### config.mk
export PLATFORM = ihp-sg13g2
export DESIGN_NAME = uart_tx_arb
export DESIGN_NICKNAME = d
export VERILOG_FILES = /design/src/rtl/uart_pkg.sv /design/src/rtl/uart_rr_pick.sv /design/src/rtl/uart_tx_arb.sv
export SDC_FILE = /design/constraint.sdc
export NUM_CORES = 1
export LEC_CHECK = 0
export BUFFER_PORTS_ARGS = -buffer_cell sg13g2_buf_2
export CAP_MARGIN = 20
export CORE_AREA = 24 24 87 90
export DETAILED_ROUTE_END_ITERATION = 10
export DIE_AREA = 0 0 111 114
export GPL_TIMING_DRIVEN = 1
export PLACE_DENSITY_LB_ADDON = 0.12
export SYNTH_ARGS = -nofsm -noshare
export SYNTH_HDL_FRONTEND = slang
export SYNTH_HIERARCHICAL = 1
export SYNTH_SLANG_ARGS = --single-unit
### constraint.sdc
create_clock -name clk -period 2.7 [get_ports clk]
set_clock_uncertainty 0.1 [all_clocks]
set_input_delay 0.135 -clock clk [delete_from_list [all_inputs] [get_ports clk]]
set_output_delay 0.135 -clock clk [all_outputs]
set_load 0.005 [all_outputs]
### src/rtl/uart_pkg.sv
// Shared types and constants for the UART transmit arbiter.
package uart_pkg;

  typedef enum logic [1:0] {
    IDLE      = 2'd0,
    WAIT_BUSY = 2'd1,
    WAIT_DONE = 2'd2
  } arb_state_t;

  localparam int UART_FRAME_CYC = 11;
  localparam int WD_CYC_DEFAULT = 4;

endpackage

### src/rtl/uart_rr_pick.sv
// Rotating-priority picker: the search starts one past the last winner and wraps.
module uart_rr_pick
  import uart_pkg::*;
#(
  parameter int NUM_REQ = 4,
  parameter int ID_W    = $clog2(NUM_REQ)
) (
  input  logic [NUM_REQ-1:0] req_valid,
  input  logic [ID_W-1:0]    last,
  output logic [NUM_REQ-1:0] grant,
  output logic [ID_W-1:0]    grant_idx,
  output logic               any
);

  logic [ID_W-1:0] cand_s;
  logic            hit_s;

  // Walk the candidates in priority order; the first valid one latches the grant.
  always_comb begin
    grant     = '0;
    grant_idx = '0;
    any       = 1'b0;
    cand_s    = '0;
    hit_s     = 1'b0;
    for (int k = 1; k <= NUM_REQ; k++) begin
      cand_s         = ID_W'((int'(last) + k) % NUM_REQ);
      hit_s          = ~any & req_valid[cand_s];
      grant[cand_s]  = grant[cand_s] | hit_s;
      grant_idx      = hit_s ? cand_s : grant_idx;
      any            = any | hit_s;
    end
  end

endmodule

### src/rtl/uart_tx_arb.sv
// Round-robin arbiter sharing one UART transmitter between NUM_REQ byte producers.
// Optional start watchdog enabled by defining UART_TX_ARB_WATCHDOG_EN.
module uart_tx_arb
  import uart_pkg::*;
#(
  parameter int NUM_REQ = 4,
  parameter int ID_W    = $clog2(NUM_REQ),
  parameter int WD_CYC  = WD_CYC_DEFAULT
) (
  input  logic                 clk,
  input  logic                 rst,
  input  logic [NUM_REQ-1:0]   req_valid,
  input  logic [NUM_REQ*8-1:0] req_data,
  output logic [NUM_REQ-1:0]   req_ready,
  output logic                 tx_start,
  output logic [7:0]           tx_data,
  input  logic                 tx_busy,
  output logic [ID_W-1:0]      grant_id,
  output logic                 active,
  output logic                 wd_err
);

  arb_state_t state_q, state_d;
  logic [ID_W-1:0] last_q, last_d;
  logic [ID_W-1:0] grant_id_q, grant_id_d;
  logic [7:0]      tx_data_q, tx_data_d;
  logic            tx_start_q, tx_start_d;
  logic            active_q, active_d;
  logic            wd_err_q, wd_err_d;

  logic [NUM_REQ-1:0] pick_grant_s;
  logic [ID_W-1:0]    pick_idx_s;
  logic               pick_any_s;
  logic [7:0]         sel_byte_s;

`ifdef UART_TX_ARB_WATCHDOG_EN
  localparam int WD_W = $clog2(WD_CYC + 1);
  logic [WD_W-1:0] wd_cnt_q, wd_cnt_d;
`endif

  uart_rr_pick #(
    .NUM_REQ (NUM_REQ),
    .ID_W    (ID_W)
  ) u_pick (
    .req_valid (req_valid),
    .last      (last_q),
    .grant     (pick_grant_s),
    .grant_idx (pick_idx_s),
    .any       (pick_any_s)
  );

  // One-hot grant lets the byte mux be a plain AND-OR.
  always_comb begin
    sel_byte_s = 8'h00;
    for (int i = 0; i < NUM_REQ; i++) begin
      sel_byte_s = sel_byte_s | (req_data[8*i +: 8] & {8{pick_grant_s[i]}});
    end
  end

  // Next-state and handshake logic.
  always_comb begin
    state_d    = state_q;
    last_d     = last_q;
    grant_id_d = grant_id_q;
    tx_data_d  = tx_data_q;
    tx_start_d = 1'b0;
    active_d   = active_q;
    req_ready  = '0;
`ifdef UART_TX_ARB_WATCHDOG_EN
    wd_err_d   = wd_err_q;
    wd_cnt_d   = '0;
`else
    wd_err_d   = 1'b0;
`endif
    case (state_q)
      IDLE: begin
        req_ready = rst ? '0 : pick_grant_s;
        if (pick_any_s) begin
          tx_data_d  = sel_byte_s;
          tx_start_d = 1'b1;
          grant_id_d = pick_idx_s;
          last_d     = pick_idx_s;
          active_d   = 1'b1;
          state_d    = WAIT_BUSY;
        end else begin
          state_d    = IDLE;
        end
      end
      WAIT_BUSY: begin
        if (tx_busy) begin
          state_d = WAIT_DONE;
        end
`ifdef UART_TX_ARB_WATCHDOG_EN
        else if (wd_cnt_q == WD_W'(WD_CYC - 1)) begin
          state_d  = IDLE;
          active_d = 1'b0;
          wd_err_d = 1'b1;
        end else begin
          wd_cnt_d = wd_cnt_q + 1'b1;
        end
`else
        else begin
          state_d = WAIT_BUSY;
        end
`endif
      end
      WAIT_DONE: begin
        if (!tx_busy) begin
          active_d = 1'b0;
          state_d  = IDLE;
        end else begin
          state_d  = WAIT_DONE;
        end
      end
      default: begin
        active_d = 1'b0;
        state_d  = IDLE;
      end
    endcase
  end

  // State and output registers.
  always_ff @(posedge clk) begin
    if (rst) begin
      state_q    <= IDLE;
      last_q     <= ID_W'(NUM_REQ - 1);
      grant_id_q <= '0;
      tx_data_q  <= 8'h00;
      tx_start_q <= 1'b0;
      active_q   <= 1'b0;
      wd_err_q   <= 1'b0;
`ifdef UART_TX_ARB_WATCHDOG_EN
      wd_cnt_q   <= '0;
`endif
    end else begin
      state_q    <= state_d;
      last_q     <= last_d;
      grant_id_q <= grant_id_d;
      tx_data_q  <= tx_data_d;
      tx_start_q <= tx_start_d;
      active_q   <= active_d;
      wd_err_q   <= wd_err_d;
`ifdef UART_TX_ARB_WATCHDOG_EN
      wd_cnt_q   <= wd_cnt_d;
`endif
    end
  end

  assign tx_start = tx_start_q;
  assign tx_data  = tx_data_q;
  assign grant_id = grant_id_q;
  assign active   = active_q;
  assign wd_err   = wd_err_q;

endmodule
==> Yosys cells after proc, flatten, opt, wreduce, memory -nomap -nowiden <==
Index checks and enable logic that the tools add are counted.
{ "op_classes": {"n_addsub": 4, "magnitude_cmp": 8, "n_eq_ne": 4, "n_mux": 41, "bitwise": 23, "n_reduce_logical": 8} }
{ "ops": {"columns": ["operator", "count"], "rows": [
  ["8-bit bitwise AND", 4],
  ["8-bit bitwise OR", 3],
  ["1-bit binary-select mux with 2-bit select", 8],
  ["1-bit two-way mux", 16],
  ["4-bit bitwise mux", 3],
  ["2-bit by 3-bit < comparator with 1-bit output, second input constant", 4],
  ["2-bit two-way mux", 6],
  ["1-bit demux with 2-bit select", 4],
  ["2-bit by 1-bit >= comparator with 1-bit output, second input constant", 4],
  ["4-bit two-way mux", 2],
  ["1-bit bitwise OR", 7],
  ["2-bit case mux with 3 select lines", 1],
  ["1-bit inverter", 5],
  ["2-bit by 1-bit adder with 2-bit output, second input constant", 2],
  ["2-bit adder, second input constant", 2],
  ["4-bit bitwise AND", 1],
  ["1-bit logical AND", 4],
  ["2-bit != test, second input constant", 2],
  ["1-bit bitwise AND", 3],
  ["1-bit case mux with 3 select lines", 1],
  ["3-bit AND reduction", 1],
  ["2-bit by 1-bit == test with 1-bit output, second input constant", 1],
  ["2-bit == test, second input constant", 1],
  ["2-bit logical NOT", 1],
  ["2 further kinds", 2]
]} }
{ "totals": {"regBits": 16, "output_inout_bits": 17, "wordCells": 94} }

==> Depth between registers and ports, before layout <==
Gate-level depths: netlist of run 1.
{ "depth": {"depth_word": 22, "ltp_mapped": 8, "depth_no_buf": 6} }

==> Modules after synthesis <==
The synthesis of run 1 kept the hierarchy.
{ "modules_own_cells": {"columns": ["module", "n_inst", "cells_per_inst", "area_each_um2", "seq_area_each_um2"], "rows": [
  ["uart_tx_arb", 1, 98, 1657.8, 783.8],
  ["uart_rr_pick", 1, 38, 339.3, 0.0]
]} }

==> Worst setup path before layout of run 1 <==
No wires, ideal clock.
{ "synth_path": {"kind": "reg2reg", "from": "register last_q[1]", "to": "register tx_data_q[6] (netlist: tx_data[6])", "setup_time_ps": 126, "arrival_time_ps": 863, "required_time_ps": 2474, "slack_ps": 1612, "stages_incl_launch_ff": 9, "n_path_buf": 2, "period_less_slack_ps": 1088, "path_cell_list": "dfrbpq_1 buf_8 and2_1 o21ai_1 a21oi_1 buf_2 a22oi_1 and4_1 nor3_1"} }
{ "synth_between": {"elab_chain_cells": 22} }
{ "synth_lines": {"columns": ["item", "line", "source"], "rows": [
  ["start: declaration", "uart_tx_arb.sv:24", "logic [ID_W-1:0] last_q, last_d;"],
  ["start signal: assignment", "uart_tx_arb.sv:126", "last_q <= ID_W'(NUM_REQ - 1);"],
  ["start signal: assignment", "uart_tx_arb.sv:137", "last_q <= last_d;"],
  ["2-bit by 1-bit adder with 2-bit output", "uart_rr_pick.sv:26", "cand_s = ID_W'((int'(last) + k) % NUM_REQ);"],
  ["2-bit by 3-bit < comparator with 1-bit output (not written as such) or 2-bit by 1-bit >= comparator with 1-bit output (tied branches)", "uart_rr_pick.sv:28", "grant[cand_s] = grant[cand_s] | hit_s;"],
  ["1-bit logical AND (not written as such)", "uart_rr_pick.sv:28", null],
  ["1-bit two-way mux (not written as such)", "uart_rr_pick.sv:28", null],
  ["1-bit demux with 2-bit select", "uart_rr_pick.sv:28", null],
  ["4-bit bitwise AND (no source line)", null, null],
  ["1-bit binary-select mux with 2-bit select", "uart_rr_pick.sv:28", null],
  ["1-bit two-way mux (not written as such)", "uart_rr_pick.sv:28", null],
  ["[5 not listed]", null, null],
  ["4-bit bitwise mux", "uart_rr_pick.sv:28", null],
  ["1-bit binary-select mux with 2-bit select", "uart_rr_pick.sv:28", null],
  ["1-bit two-way mux (not written as such)", "uart_rr_pick.sv:28", null],
  ["1-bit bitwise OR", "uart_rr_pick.sv:28", null],
  ["4-bit bitwise mux *", "uart_rr_pick.sv:28", null],
  ["named net pick_grant_s[1]", "uart_tx_arb.sv:31", "logic [NUM_REQ-1:0] pick_grant_s;"],
  ["8-bit bitwise AND *", "uart_tx_arb.sv:56", "sel_byte_s = sel_byte_s | (req_data[8*i +: 8] & {8{pick_grant_s[i]}});"],
  ["8-bit bitwise OR * (3 in series)", "uart_tx_arb.sv:56", null],
  ["end signal: assignment", "uart_tx_arb.sv:139", "tx_data_q <= tx_data_d;"],
  ["end: declaration", "uart_tx_arb.sv:26", "logic [7:0] tx_data_q, tx_data_d;"]
]} }
The timed path passes the listed nets; every way through them passes the cells marked *. The select of a mux whose other input is x is not followed.
A chain may end at the register's enable or synchronous reset.

==> Worst setup path after layout of run 1 <==
{ "layout_path": {"from": "register last_q[1]", "to": "output port req_ready[0]"} }
{ "layout_between": {"elab_chain_cells": 20} }
{ "layout_lines": {"columns": ["item", "line", "source"], "rows": [
  ["2-bit by 1-bit adder with 2-bit output", "uart_rr_pick.sv:26", null],
  ["2-bit by 3-bit < comparator with 1-bit output (not written as such) or 2-bit by 1-bit >= comparator with 1-bit output (tied branches)", "uart_rr_pick.sv:28", null],
  ["1-bit logical AND (not written as such)", "uart_rr_pick.sv:28", null],
  ["1-bit two-way mux (not written as such)", "uart_rr_pick.sv:28", null],
  ["1-bit demux with 2-bit select", "uart_rr_pick.sv:28", null],
  ["4-bit bitwise AND (no source line)", null, null],
  ["1-bit binary-select mux with 2-bit select", "uart_rr_pick.sv:28", null],
  ["1-bit two-way mux (not written as such)", "uart_rr_pick.sv:28", null],
  ["[5 not listed]", null, null],
  ["4-bit bitwise mux", "uart_rr_pick.sv:28", null],
  ["1-bit binary-select mux with 2-bit select", "uart_rr_pick.sv:28", null],
  ["1-bit two-way mux (not written as such)", "uart_rr_pick.sv:28", null],
  ["1-bit bitwise OR", "uart_rr_pick.sv:28", null],
  ["4-bit bitwise mux *", "uart_rr_pick.sv:28", null],
  ["named net pick_grant_s[0]", "uart_tx_arb.sv:31", null],
  ["4-bit two-way mux *", "uart_tx_arb.sv:77", "req_ready = rst ? '0 : pick_grant_s;"],
  ["4-bit two-way mux *", "uart_tx_arb.sv:75", "case (state_q)"],
  ["end: declaration", "uart_tx_arb.sv:14", "output logic [NUM_REQ-1:0] req_ready,"]
]} }
Marks and branches as above.

==> summary.md, run 1 <==
| Metric | Value |
|---|---|
| Run status | finished, final reports clean |
| CP required | between 2000 and 2500 ps |
| Cell Area, Synth | approximately 2000 sq um |
| Post-DP HPWL | 4.56 mm |
| Tightest slew margin relative to the limit | between 80 and 90% |
| Arrival time reported for the critical path endpoint | around 1200 ps |
| Number of buffers and inverters on the critical path | 3 |
| Leading area contributor after synthesis | sg13g2_dfrbpq_1 |
| FF+latch area | just under 800 sq um |
| Post-DRT Antenna Nets | 0 |
| DRC viols | 0 |
| Clk sink count | 16 |
| Critical Path Max Stage Delay | 260 ps |
| Crit-path most repeated cell | sg13g2_buf_1 |
| Final GP Congestion | 0.577 |
| Fin. max-slew vios | 0 |
| Startpoint of the worst-slack reg-to-reg timing path | last_q[1] |
| Timing startpoint of the critical path | last_q[1] |
| Antenna violations before repair | 0 |
| Maximum level of the CTS H-tree | 2 |
| Period utilization | between 50 and 60% |
| Via total after detailed routing | 1208 |
| Net total in the final layout | between 200 and 300 |
| Count of buffers from port buffering | between 50 and 60 |
| Pins over their fanout limit | 0 |
| Max Freq | roughly 0.68 GHz |
| Shortest period the worst path allows | approximately 1500 ps |
| Number of cells on the worst reg-to-reg path | 8 |
| Chip height | between 100 and 150 microns |
| Vias per Instance | 5.73 |
| Footprint of the multi-input gates | between 900 and 1000 sq um |
| Mux cell area share after synthesis | less than 1% |
| GR Overflow Total | 0 |
| Hold-critical path depth | 3 |
| Cell Chain, Critical Path | buf_1, nand2b_1, a21oi_1, nor2_1, buf_1, and2_1, buf_2 |
| Placeable core region | between 3000 and 4000 sq um |
| Top area cells in the synthesized netlist | sg13g2_dfrbpq_1 (39%), sg13g2_a22oi_1 (9.2%), sg13g2_a21oi_1 (7.7%) |
| Rows | 16 |
| Initial DRT Pass Iterations | 4 |
| Cell leakage power | slightly below 90 nW |
| Hold/Removal Path Class | input port to register |
| Synth warn | 4 |
| Final hold violation count | 0 |
| Cell types with the highest counts after synthesis | sg13g2_a21oi_1 (17), sg13g2_a22oi_1 (17), sg13g2_dfrbpq_1 (16), sg13g2_o21ai_1 (13), sg13g2_nor3_1 (12) |
| Seq/Total Area, Yosys | 39.2% |
| Dominant combinational cell family by area after synthesis | simple AND/OR/NAND/NOR gates |
| Count of final setup violators | 0 |
| Clock-pin slew of the registers on the worst-case setup and hold paths | 50 ps |
| Crit path capture type | primary output |
| Vias in the first global route | approximately 1200 |
| Worst-path cell with the longest stage delay | sg13g2_dfrbpq_1 |
| Total design power | 0.610 mW |
| Post-CTS setup-driven buffer insertion count | 0 |
| Layout cell share with drive strength beyond 1 | 29.4% |
| Transition time at the pin with the least slew margin | around 250 ps |
| CTS tree | done |
| Complex-gate fraction of the synthesized area | about a quarter |
| Simple-Gate Fraction of Synth Area | a little under a quarter |
| Unrepaired setup endpoints after global routing | no |
| Largest net degree at the start of global routing | 9 |
| Setup slack of the worst register-to-register path | 1240 ps |
| Routed length per instance | between 20 and 30 microns |
| Count of antenna diodes in the layout | 0 |
| First-pass GRT wire length | 8.09 mm |
| Post-Synthesis Cells | 136 |
| Startpoint of the worst hold path | tx_busy |
| Starting density of the core | 52.5% |
| Area enclosed by the die boundary | between 10000 and 15000 sq um |
| Total of fill cells in the finished design | 214 |
| CP Class | register to primary output |
| Die outline width | ~110 microns |
| Worst setup slack before clock tree synthesis | 1260 ps |
| Synthesized-area fraction occupied by xor and xnor cells | 0.727% |
| Initial drt markers | 84 |
| Clock Tree Root | sg13g2_buf_2 |
| Post-Route Setup TNS | 0 ps |
| Worst path top cell family by delay | buffers and inverters |
| Area share of the leading cell type in the synthesized netlist | about 39% |
| Prevailing post-synth register cell | sg13g2_dfrbpq_1 |
| Clock buffer depth | 2 |
| Final setup slack of the worst path | between 1000 and 1500 ps |
| Number of violations of the max-capacitance limit | 0 |
| I/O pins | 56 |
| Flip-flop and latch count after synthesis | 16 |
| Post-detailed-routing wire length | between 5 and 6 mm |
| Max IR drop VDD | roughly 2.3 mV |
| Critical path peak fanout | 8 |
| Clock insertion delay at the later pin of the skew report | around 180 ps |
| Clock buffers created by TritonCTS | 5 |
| WHS Endpoint | state_q[1] |
| Mean area per synthesized cell | 14.7 sq um |
| Type of element launching the critical path | register |
| N_taps | 0 |
| Global-route usage over all layers | under 10% |
| Power density relative to cell area | between 200 and 250 nW/um^2 |
| FF-to-FF End | tx_data[6] |
| Synth unique cells | 24 |
| Area growth syn-to-layout | 28.5% |
-- how the worst max path moves through the flow --
stage	to	slack (ps)	cells after the start
after CTS	req_ready[0]	1220	7
after floorplan	tx_data[6]	1610	8
final	req_ready[0]	1220	7
after global placement	tx_data[6]	1340	8
after global routing	tx_data[6]	1070	8
after detailed placement	tx_data[6]	1260	8
-- worst register-to-register path, delay by kind of cell (launching register included) --
family	cells	stage delay (ps)
DFF	1	240
AOI/OAI and AO/OA	2	180
and+or+nand+nor	4	450
buffers and inverters	2	340
-- metrics by stage --
stage,area (sq um),hold slack [ps],utilization [%],instances
2_1_floorplan,2110,134,-,151
3_3_place_gp,2510,177,65.9,205
3_5_place_dp,2510,184,65.9,205
4_1_cts,2570,21.8,67.5,211
5_1_grt,2570,11.5,67.5,211
6_report,2570,25.2,67.5,211
-- layout make-up --
class | count | area share [%]
Multi-Input combinational cell | 98 | 38.1
Sequential cell | 16 | 30.5
Timing Repair Buffer | 67 | 23.1
Tie cell | 17 | 4.81
Clock buffer | 5 | 1.77
Inverter | 8 | 1.70
-- cells by family after synthesis --
logic type | Yosys count
AOI/OAI and AO/OA | 48
and+or+nand+nor | 48
buffers and inverters | 20
DFF | 16
other | 2
xor gates and xnor gates | 1
muxes | 1
-- registers in the layout, summed over array words and instances (netlist names) --
name      cells
tx_start      1
grant_id      2
tx_data       8
last_q        2
active        1
state_q       2
-- what timing repair did --
action / in CTS / in global routing
endpoints found under the hold margin: 1 / 0
hold buffers: 1 / 0
resized for setup: 0 / 0
-- report_power, final --
group / switching, mW / total [mW] / internal, mW
Clock: 0.0489 / 0.0855 / 0.0365
Sequential: 0.0155 / 0.372 / 0.356
Combinational: 0.0783 / 0.153 / 0.0748
Total: 0.143 / 0.610 / 0.468
-- cells in the final DEF (no fill, tap or decap), types with 5 or more instances in the layout --
master / synthesis / final
sg13g2_buf_2: 5 / 59
sg13g2_a21oi_1: 17 / 17
sg13g2_a22oi_1: 17 / 17
sg13g2_dfrbpq_1: 16 / 16
sg13g2_tiehi: 1 / 16
sg13g2_o21ai_1: 13 / 13
sg13g2_nor3_1: 12 / 12
sg13g2_buf_1: 2 / 12
sg13g2_inv_1: 8 / 8
sg13g2_and4_1: 8 / 8
sg13g2_nor2_1: 7 / 7
sg13g2_and2_1: 5 / 5
-- metal layers --
metal | global-route usage (%) | vias to the layer above | wire length (microns)
Metal1 | - | 638 | -
Metal2 | 16.8 | 519 | 3130
Metal3 | 7.81 | 51 | 2020
Metal4 | 0.347 | 0 | 199
Metal5 | 0 | - | 0
Note: power is estimated with default switching activity, not from simulation.
==> run 2: changes to the inputs <==
--- a/config.mk
+++ b/config.mk
@@ -5,11 +5,12 @@
 export SDC_FILE = /design/constraint.sdc
 export NUM_CORES = 1
 export LEC_CHECK = 0
+export ABC_AREA = 1
 export BUFFER_PORTS_ARGS = -buffer_cell sg13g2_buf_2
 export CAP_MARGIN = 20
-export CORE_AREA = 24 24 87 90
+export CORE_MARGIN = 24
+export CORE_UTILIZATION = 47
 export DETAILED_ROUTE_END_ITERATION = 10
-export DIE_AREA = 0 0 111 114
 export GPL_TIMING_DRIVEN = 1
 export PLACE_DENSITY_LB_ADDON = 0.12
 export SYNTH_ARGS = -nofsm -noshare
==> constraint.sdc (replaced) <==
create_clock -name clk -period 1.3 [get_ports clk]
set_clock_uncertainty 0.1 [all_clocks]
set_input_delay 0.065 -clock clk [delete_from_list [all_inputs] [get_ports clk]]
set_output_delay 0.065 -clock clk [all_outputs]
set_load 0.005 [all_outputs]
==> run 2 against run 1 <==
The flow now finishes with violations (setup timing); sequential share of layout area is 11 points lower; hold slack better by 12 ps; clock power grew to 3.5 times the previous value; non-clock buffer count is 51 higher; setup slack worse by 1400 ps; global-route usage is 0.39 points higher; die area is 20% higher; combinational power grew to 19 times the previous value; wire length is 33% higher; power grew to 6.9 times the previous value; critical path depth is 5 higher; via count is 47% higher; largest cell class unchanged; largest power group is now combinational logic.
==> summary.md, run 2 <==
| Metric | Value |
|---|---|
| Power density relative to cell area | 1030 nW/um^2 (+330%) |
| Clk sink count | 16 (unchanged) |
| Post-DRT Antenna Nets | 0 (unchanged) |
| Cell types with the highest counts after synthesis | sg13g2_nand2_1 (86), sg13g2_nand2_2 (19), sg13g2_nor2_1 (17), sg13g2_dfrbpq_1 (16), sg13g2_nor2_2 (13) |
| Critical path peak fanout | 5 (-3) |
| Area share of the leading cell type in the synthesized netlist | 29.5% (-9.8 points) |
| Leading area contributor after synthesis | sg13g2_dfrbpq_1 |
| Routed length per instance | 19.9 microns (-22%) |
| Vias per Instance | 4.97 (-13%) |
| DRC viols | 0 (unchanged) |
| Top area cells in the synthesized netlist | sg13g2_dfrbpq_1 (29%), sg13g2_nand2_1 (23%), sg13g2_nand2_2 (7.8%) |
| Seq/Total Area, Yosys | 29.5% (-9.8 points) |
| Post-Route Setup TNS | -2600 ps (-2600 ps) |
| Placeable core region | 5380 sq um (+41%) |
| Shortest period the worst path allows | around 1500 ps |
| Clock Tree Root | sg13g2_buf_4 |
| Arrival time reported for the critical path endpoint | 1360 ps (+120 ps) |
| Number of non-filler instances in the completed layout | 357 (+69%) |
| Count of final setup violators | 16 (+16) |
| Chip height | 123 microns (+8.1%) |
| Most frequent standard cell in the layout excluding fill and tap cells | sg13g2_buf_2 |
| Cell Area, Synth | 2660 sq um (+33%) |
| Period utilization | 118% |
| Total design power | 4.23 mW (+590%) |
| Transition time at the pin with the least slew margin | 247 ps (-6.32 ps) |
| Run status | finished with violations |
| Final setup slack of the worst path | -228 ps (-1450 ps) |
| N_taps | 0 (unchanged) |
| Largest net degree at the start of global routing | 9 (unchanged) |
| Violated checks | setup timing |
| Startpoint of the worst-slack reg-to-reg timing path | last_q[0] |
| Worst setup slack before clock tree synthesis | -150 ps (-1410 ps) |
| Final hold violation count | 0 (unchanged) |
| FF-to-FF End | tx_data[4] |
| Clk network pwr share | 7.0% (-7.0 points) |
| Clock-pin slew of the registers on the worst-case setup and hold paths | 40 ps (about the same) |
| Number of violations of the max-capacitance limit | 0 (unchanged) |
| Seq pwr share | 24.6% (-36 points) |
| Hold/Removal Path Class | input port to register |
| Dominant cell by count in the synthesized netlist | sg13g2_nand2_1 |
| Placed Instances | 328 (+60%) |
| Critical Path Max Stage Delay | 230 ps (-30 ps) |
| Pins over their fanout limit | 0 (unchanged) |
| Global-route usage over all layers | 6.30% (+0.39 points) |
| Commonest non-fill, non-tap cells in the layout | sg13g2_buf_2 (65), sg13g2_nand2_2 (54), sg13g2_nand2_1 (51) |
| First-pass GRT wire length | 10.8 mm (+34%) |
| Area growth syn-to-layout | 55.1% |
| CP required | 1130 ps (-1340 ps) |
| Area enclosed by the die boundary | 15200 sq um (+20%) |
| CP Class | register to primary output |
| Clock insertion delay at the later pin of the skew report | 190 ps (about the same) |
| Via total after detailed routing | 1774 (+47%) |
| Initial DRT Pass Iterations | 4 (unchanged) |
| Crit path capture type | primary output |
| I/O pins | 56 (unchanged) |
| Starting density of the core | 49.4% (-3.1 points) |
| Hold-critical path depth | 5 (+2) |
| Post-detailed-routing wire length | 7.10 mm (+33%) |
| Setup slack of the worst register-to-register path | -210 ps (-1450 ps) |
| Layout cell share with drive strength beyond 1 | 53.5% (+24 points) |
| Flip-flop and latch count after synthesis | 16 (unchanged) |
| Final GP Congestion | 0.555 (-3.9%) |
| CTS tree | done |
| Worst-path cell with the longest stage delay | sg13g2_dfrbpq_2 |
| Cell leakage power | 111 nW (+27%) |
| Count of buffers from port buffering | 54 (unchanged) |
| Vias in the first global route | 1795 (+49%) |
| Unrepaired setup endpoints after global routing | yes |
| Net load switching power | 1.66 mW (+1100%) |
| Area after detailed placement | 3550 sq um (+42%) |
| Design area | 4120 sq um (+61%) |
| Max Freq | about 0.65 GHz |
| Post-DP HPWL | 5.40 mm (+18%) |
| Fin. max-slew vios | 0 (unchanged) |
| Timing startpoint of the critical path | last_q[0] |
| Antenna violations before repair | 0 (unchanged) |
| Type of element launching the critical path | register |
| Prevailing post-synth register cell | sg13g2_dfrbpq_1 |
| Power Internal | 2.58 mW (+450%) |
| GR Overflow Total | 0 (unchanged) |
| Startpoint of the worst hold path | req_data[24] |
| Clock buffer depth | 2 (unchanged) |
| WHS Endpoint | tx_data[0] |
| Max FFs per register | 8 (unchanged) |
| Die outline width | 123 microns (+11%) |
| Number of cells on the worst reg-to-reg path | 16 (+8) |
| Max IR drop VDD | 12.2 mV (+440%) |
| Clock buffers created by TritonCTS | 5 (unchanged) |
| Cell Chain, Critical Path | buf_2, nand2_2, nand2_2, buf_1, nor2_2, nand2_2, nor3_1, nor2_1, nand3_1, buf_2, nor2b_2, buf_2 |
| Maximum level of the CTS H-tree | 2 (unchanged) |
| Tightest slew margin relative to the limit | 90.2% (+0.25 points) |
| Net total in the final layout | 395 (+57%) |
| Mean area per synthesized cell | 11.8 sq um (-20%) |
| Rows | 19 (+3) |
| Post-Synthesis Cells | 225 (+65%) |
| Switching fraction of total power | 39.1% (+16 points) |
| Comb power frac | 68.3% (+43 points) |
| Hold Slack | 37.4 ps (+12.2 ps) |
| Synth unique cells | 24 (unchanged) |
| Initial drt markers | 106 (+26%) |
| Count of antenna diodes in the layout | 0 (unchanged) |
| Final Core Density | 76.7% (+9.1 points) |
| Synth warn | 4 (unchanged) |
-- run 2: changes by cell type in the layout (fill, tap and decap cells not counted), sizes merged, moves of 7 or more --
| cell | before | now |
|---|---|---|
| buf | 71 | 124 |
| o21ai | 13 | 3 |
| a22oi | 17 | 2 |
| nand2 | 4 | 105 |
| nand2b | 3 | 10 |
| a21oi | 17 | 5 |
| and4 | 8 | 0 |
| nor2 | 8 | 30 |
-- run 2: area by class of cell --
class / count / area (sq um)
multi-input cells: 185 / 1880
fillers: 266 / 1260
repair buffers: 118 / 1150
flip-flops and latches: 16 / 787
tie cells: 17 / 123
clock buffers: 8 / 94.3
inverters: 13 / 87.1
-- run 2: how the worst max path moves through the flow --
stage,to,slack [ps],cells after the start
floorplan,tx_data[1],9,13
global placement,tx_data[6],-110,14
detailed placement,tx_data[4],-150,14
CTS,req_ready[3],-200,11
global route,req_ready[3],-340,13
finish,req_ready[3],-230,12
-- run 2: critical path, delay by kind of cell, from the launching register on --
family,cells,cell delay [ps]
DFF,1,230
and+or+nand+nor,8,580
buffers and inverters,4,370
-- run 2: cell families (layout without fill, tap and decap cells) --
logic type | count (synthesis) | in the layout | synth area share, %
flip-flops | 16 | 16 | 29.5
buffers and inverters | 22 | 139 | 7.65
other | 2 | 17 | 0.546
AO/OA/AOI/OAI | 11 | 11 | 4.02
AND/OR/NAND/NOR | 174 | 174 | 58.3
-- run 2: routing by layer --
metal	routed length (microns)	global-route usage, %	part of all wire, %	vias up
Metal2	3800	16.1	54	785
Metal3	3010	9.85	42	37
Metal5	0	0	0	-
Metal1	-	-	-	952
Metal4	280	0	3.9	0
-- run 2: repair_timing --
action / CTS / global route
pin swaps: 10 / 18
hold endpoints to repair: 3 / 0
setup endpoints to repair: 16 / 19
gates resized for setup: 21 / 48
cloned: 0 / 0
setup buffers: 13 / 12
hold buffers: 2 / 0
-- run 2: power by group through the flow --
stage                     logic, mW  registers (mW)  clock network, mW
after detailed placement       2.22            1.04                  0
after CTS                      2.52            1.04              0.306
after global routing           3.19            1.06              0.328
after global placement         2.20            1.03                  0
final                          2.89            1.04              0.298
after floorplan                1.40            1.04                  0
==> run 3: changes to the inputs <==
--- a/config.mk
+++ b/config.mk
@@ -5,11 +5,10 @@
 export SDC_FILE = /design/constraint.sdc
 export NUM_CORES = 1
 export LEC_CHECK = 0
-export ABC_AREA = 1
 export BUFFER_PORTS_ARGS = -buffer_cell sg13g2_buf_2
 export CAP_MARGIN = 20
 export CORE_MARGIN = 24
-export CORE_UTILIZATION = 47
+export CORE_UTILIZATION = 44
 export DETAILED_ROUTE_END_ITERATION = 10
 export GPL_TIMING_DRIVEN = 1
 export PLACE_DENSITY_LB_ADDON = 0.12
==> run 3 against run 2 <==
The flow now finishes without violations; wire length decreased by 23%; core utilization decreased by 15 points; global-route usage decreased by 0.64 points; clock-buffer cell count decreased by 3; sequential cell count unchanged; largest power group is now registers; critical path type is now register to register; sequential share of layout area increased by 11 points; first-iteration DRC count decreased by 28%; clock power decreased by 39%; fmax increased by 24%; largest cell class unchanged; highest routed layer unchanged; combinational power decreased by 88%.
==> summary.md, run 3 (same netlist as run 1, synthesis figures left out) <==
| Metric | Value |
|---|---|
| Crit path capture type | register |
| Number of buffers and inverters on the critical path | 2 (-2) |
| Number of non-filler instances in the completed layout | 215 (-40%) |
| Worst-path cell with the longest stage delay | sg13g2_dfrbpq_2 |
| Startpoint of the worst-slack reg-to-reg timing path | last_q[1] |
| Post-detailed-routing wire length | 5.49 mm (-23%) |
| Placed Instances | 208 (-37%) |
| Tightest slew margin relative to the limit | 90.0% (-0.21 points) |
| Critical path peak fanout | 8 (+3) |
| Final Core Density | 61.3% (-15 points) |
| Count of final setup violators | 0 (-16) |
| Max Freq | 0.813 GHz (+24%) |
| Startpoint of the worst hold path | req_valid[0] |
| Initial DRT Pass Iterations | 4 (unchanged) |
| Net total in the final layout | 256 (-35%) |
| Crit-path most repeated cell | sg13g2_buf_2 |
| N_taps | 0 (unchanged) |
| Area enclosed by the die boundary | 13300 sq um (-12%) |
| Commonest non-fill, non-tap cells in the layout | sg13g2_buf_2 (63), sg13g2_a22oi_1 (17), sg13g2_a21oi_1 (16), sg13g2_tiehi (16), sg13g2_dfrbpq_1 (14) |
| Vias in the first global route | 1308 (-27%) |
| Pins over their fanout limit | 0 (unchanged) |
| DRC viols | 0 (unchanged) |
| WHS Endpoint | grant_id[0] |
| Post-DP HPWL | 4.63 mm (-14%) |
| Setup slack of the worst register-to-register path | 70 ps (+280 ps) |
| Clock Tree Root | sg13g2_buf_2 |
| CP Class | register to register |
| Hold-critical path depth | 4 (-1) |
| Final GP Congestion | 0.575 (+3.7%) |
| Arrival time reported for the critical path endpoint | 1190 ps (-170 ps) |
| Area growth syn-to-layout | 32.4% |
| Count of antenna diodes in the layout | 0 (unchanged) |
| Routed length per instance | 25.5 microns (+28%) |
| Number of cells on the worst reg-to-reg path | 8 (-8) |
| FF-to-FF End | tx_data[5] |
| Number of violations of the max-capacitance limit | 0 (unchanged) |
| Cell leakage power | 119 nW (+7.1%) |
| Post-DRT Antenna Nets | 0 (unchanged) |
| Max FFs per register | 8 (unchanged) |
| Rows | 17 (-2) |
| CP required | 1260 ps (+130 ps) |
| Total of fill cells in the finished design | 239 (-10%) |
| Placeable core region | 4320 sq um (-20%) |
| Clock buffers created by TritonCTS | 5 (unchanged) |
| Period utilization | 94.6% (-23 points) |
| GR Overflow Total | 0 (unchanged) |
| Layout cell share with drive strength beyond 1 | 33.0% (-20 points) |
| Count of buffers from port buffering | 54 (unchanged) |
| Largest net degree at the start of global routing | 9 (unchanged) |
| Unrepaired setup endpoints after global routing | no |
| Maximum level of the CTS H-tree | 2 (unchanged) |
| I/O pins | 56 (unchanged) |
| Vias per Instance | 5.73 (+15%) |
| Most frequent standard cell in the layout excluding fill and tap cells | sg13g2_buf_2 |
| Post-Route Setup TNS | 0 ps (+2600 ps) |
| Run status | finished, final reports clean |
| Power density relative to cell area | 489 nW/um^2 (-52%) |
| Shortest period the worst path allows | 1230 ps (-298 ps) |
| Initial drt markers | 76 (-28%) |
| Final hold violation count | 0 (unchanged) |
| First-pass GRT wire length | 8.57 mm (-21%) |
| CTS tree | done |
| Transition time at the pin with the least slew margin | 252 ps (+5.20 ps) |
| Type of element launching the critical path | register |
| Chip height | 115 microns (-6.4%) |
| Hold/Removal Path Class | input port to register |
| Starting density of the core | 46.3% (-3.2 points) |
| Via total after detailed routing | 1231 (-31%) |
| Max IR drop VDD | 5.25 mV (-57%) |
| Clock insertion delay at the later pin of the skew report | 180 ps (about the same) |
| Fin. max-slew vios | 0 (unchanged) |
| Antenna violations before repair | 0 (unchanged) |
| Clk sink count | 16 (unchanged) |
| Cell Chain, Critical Path | buf_2, and2_1, o21ai_1, a21oi_1, buf_2, a22oi_1, and4_1, nor3_1 |
| Global-route usage over all layers | 5.65% (-0.64 points) |
| Clock-pin slew of the registers on the worst-case setup and hold paths | 50 ps (about the same) |
| Die outline width | 115 microns (-6.4%) |
| Critical Path Max Stage Delay | 220 ps (about the same) |
| Worst path top cell family by delay | simple AND/OR/NAND/NOR gates |
| Clock buffer depth | 2 (unchanged) |
-- run 3: changes by cell type in the layout (fill, tap and decap cells not counted), sizes merged, moves of 2 or more --
cell    before  now
nand2b      10    3
inv         13    8
a21oi        5   17
nand2      105    4
o21ai        3   13
buf        124   74
and2         1    5
nor2        30    8
a22oi        2   17
and4         0    8
nand3        8    2
nor2b        6    4
-- run 3: cell type report --
| cell class | instances | area, sq um | area share [%] |
|---|---|---|---|
| Clock buffer | 5 | 45.4 | 1.71 |
| Inverter | 8 | 43.5 | 1.65 |
| Sequential cell | 16 | 787 | 29.8 |
| Timing Repair Buffer | 71 | 655 | 24.8 |
| Multi-Input combinational cell | 98 | 991 | 37.4 |
| Tie cell | 17 | 123 | 4.66 |
-- run 3: worst max path at each step --
stage,from,end,slack [ps],depth (start not counted)
5_1_grt,last_q[1],tx_data[5],0.8,8
3_3_place_gp,last_q[1],tx_data[5],50,8
2_1_floorplan,last_q[1],tx_data[6],210,8
3_5_place_dp,last_q[1],tx_data[6],2,8
4_1_cts,last_q[1],tx_data[0],10,7
6_report,last_q[1],tx_data[5],70,8
-- run 3: report_power, final --
part / switching [mW] / total (mW) / internal (mW)
registers: 0.0313 / 0.773 / 0.742
logic: 0.168 / 0.337 / 0.170
clock network: 0.107 / 0.183 / 0.0760
total: 0.306 / 1.29 / 0.988
-- run 3: stage by stage --
step | setup WS (ps) | area [sq um] | power (mW) | hold slack [ps]
floorplan | 212 | 2110 | 0.982 | 63.9
detailed placement | 1.70 | 2540 | 1.11 | 103
CTS | 12.5 | 2620 | 1.29 | 83.8
global route | 0.800 | 2650 | 1.36 | 118
global placement | 47.3 | 2540 | 1.10 | 101
finish | 70.1 | 2650 | 1.29 | 89.4
-- run 3: repair_timing --
action / in CTS / in global routing
resized for setup: 1 / 7
setup buffers: 0 / 0
endpoints found under the hold margin: 2 / 0
hold buffers: 2 / 0
gates cloned: 0 / 0
setup endpoints to repair: 5 / 9
-- run 3: routing by layer --
metal	wire, microns	vias to the layer above	track usage (%)
Metal2	2960	540	14.7
Metal5	0	-	0
Metal4	185	0	0
Metal3	2350	47	8.60
Metal1	-	644	-
-- run 3: worst min-delay path, stage by stage --
cell            delay, ps
sg13g2_buf_2           80
sg13g2_o21ai_1         80
sg13g2_nand3_1         50
sg13g2_a21oi_1         60
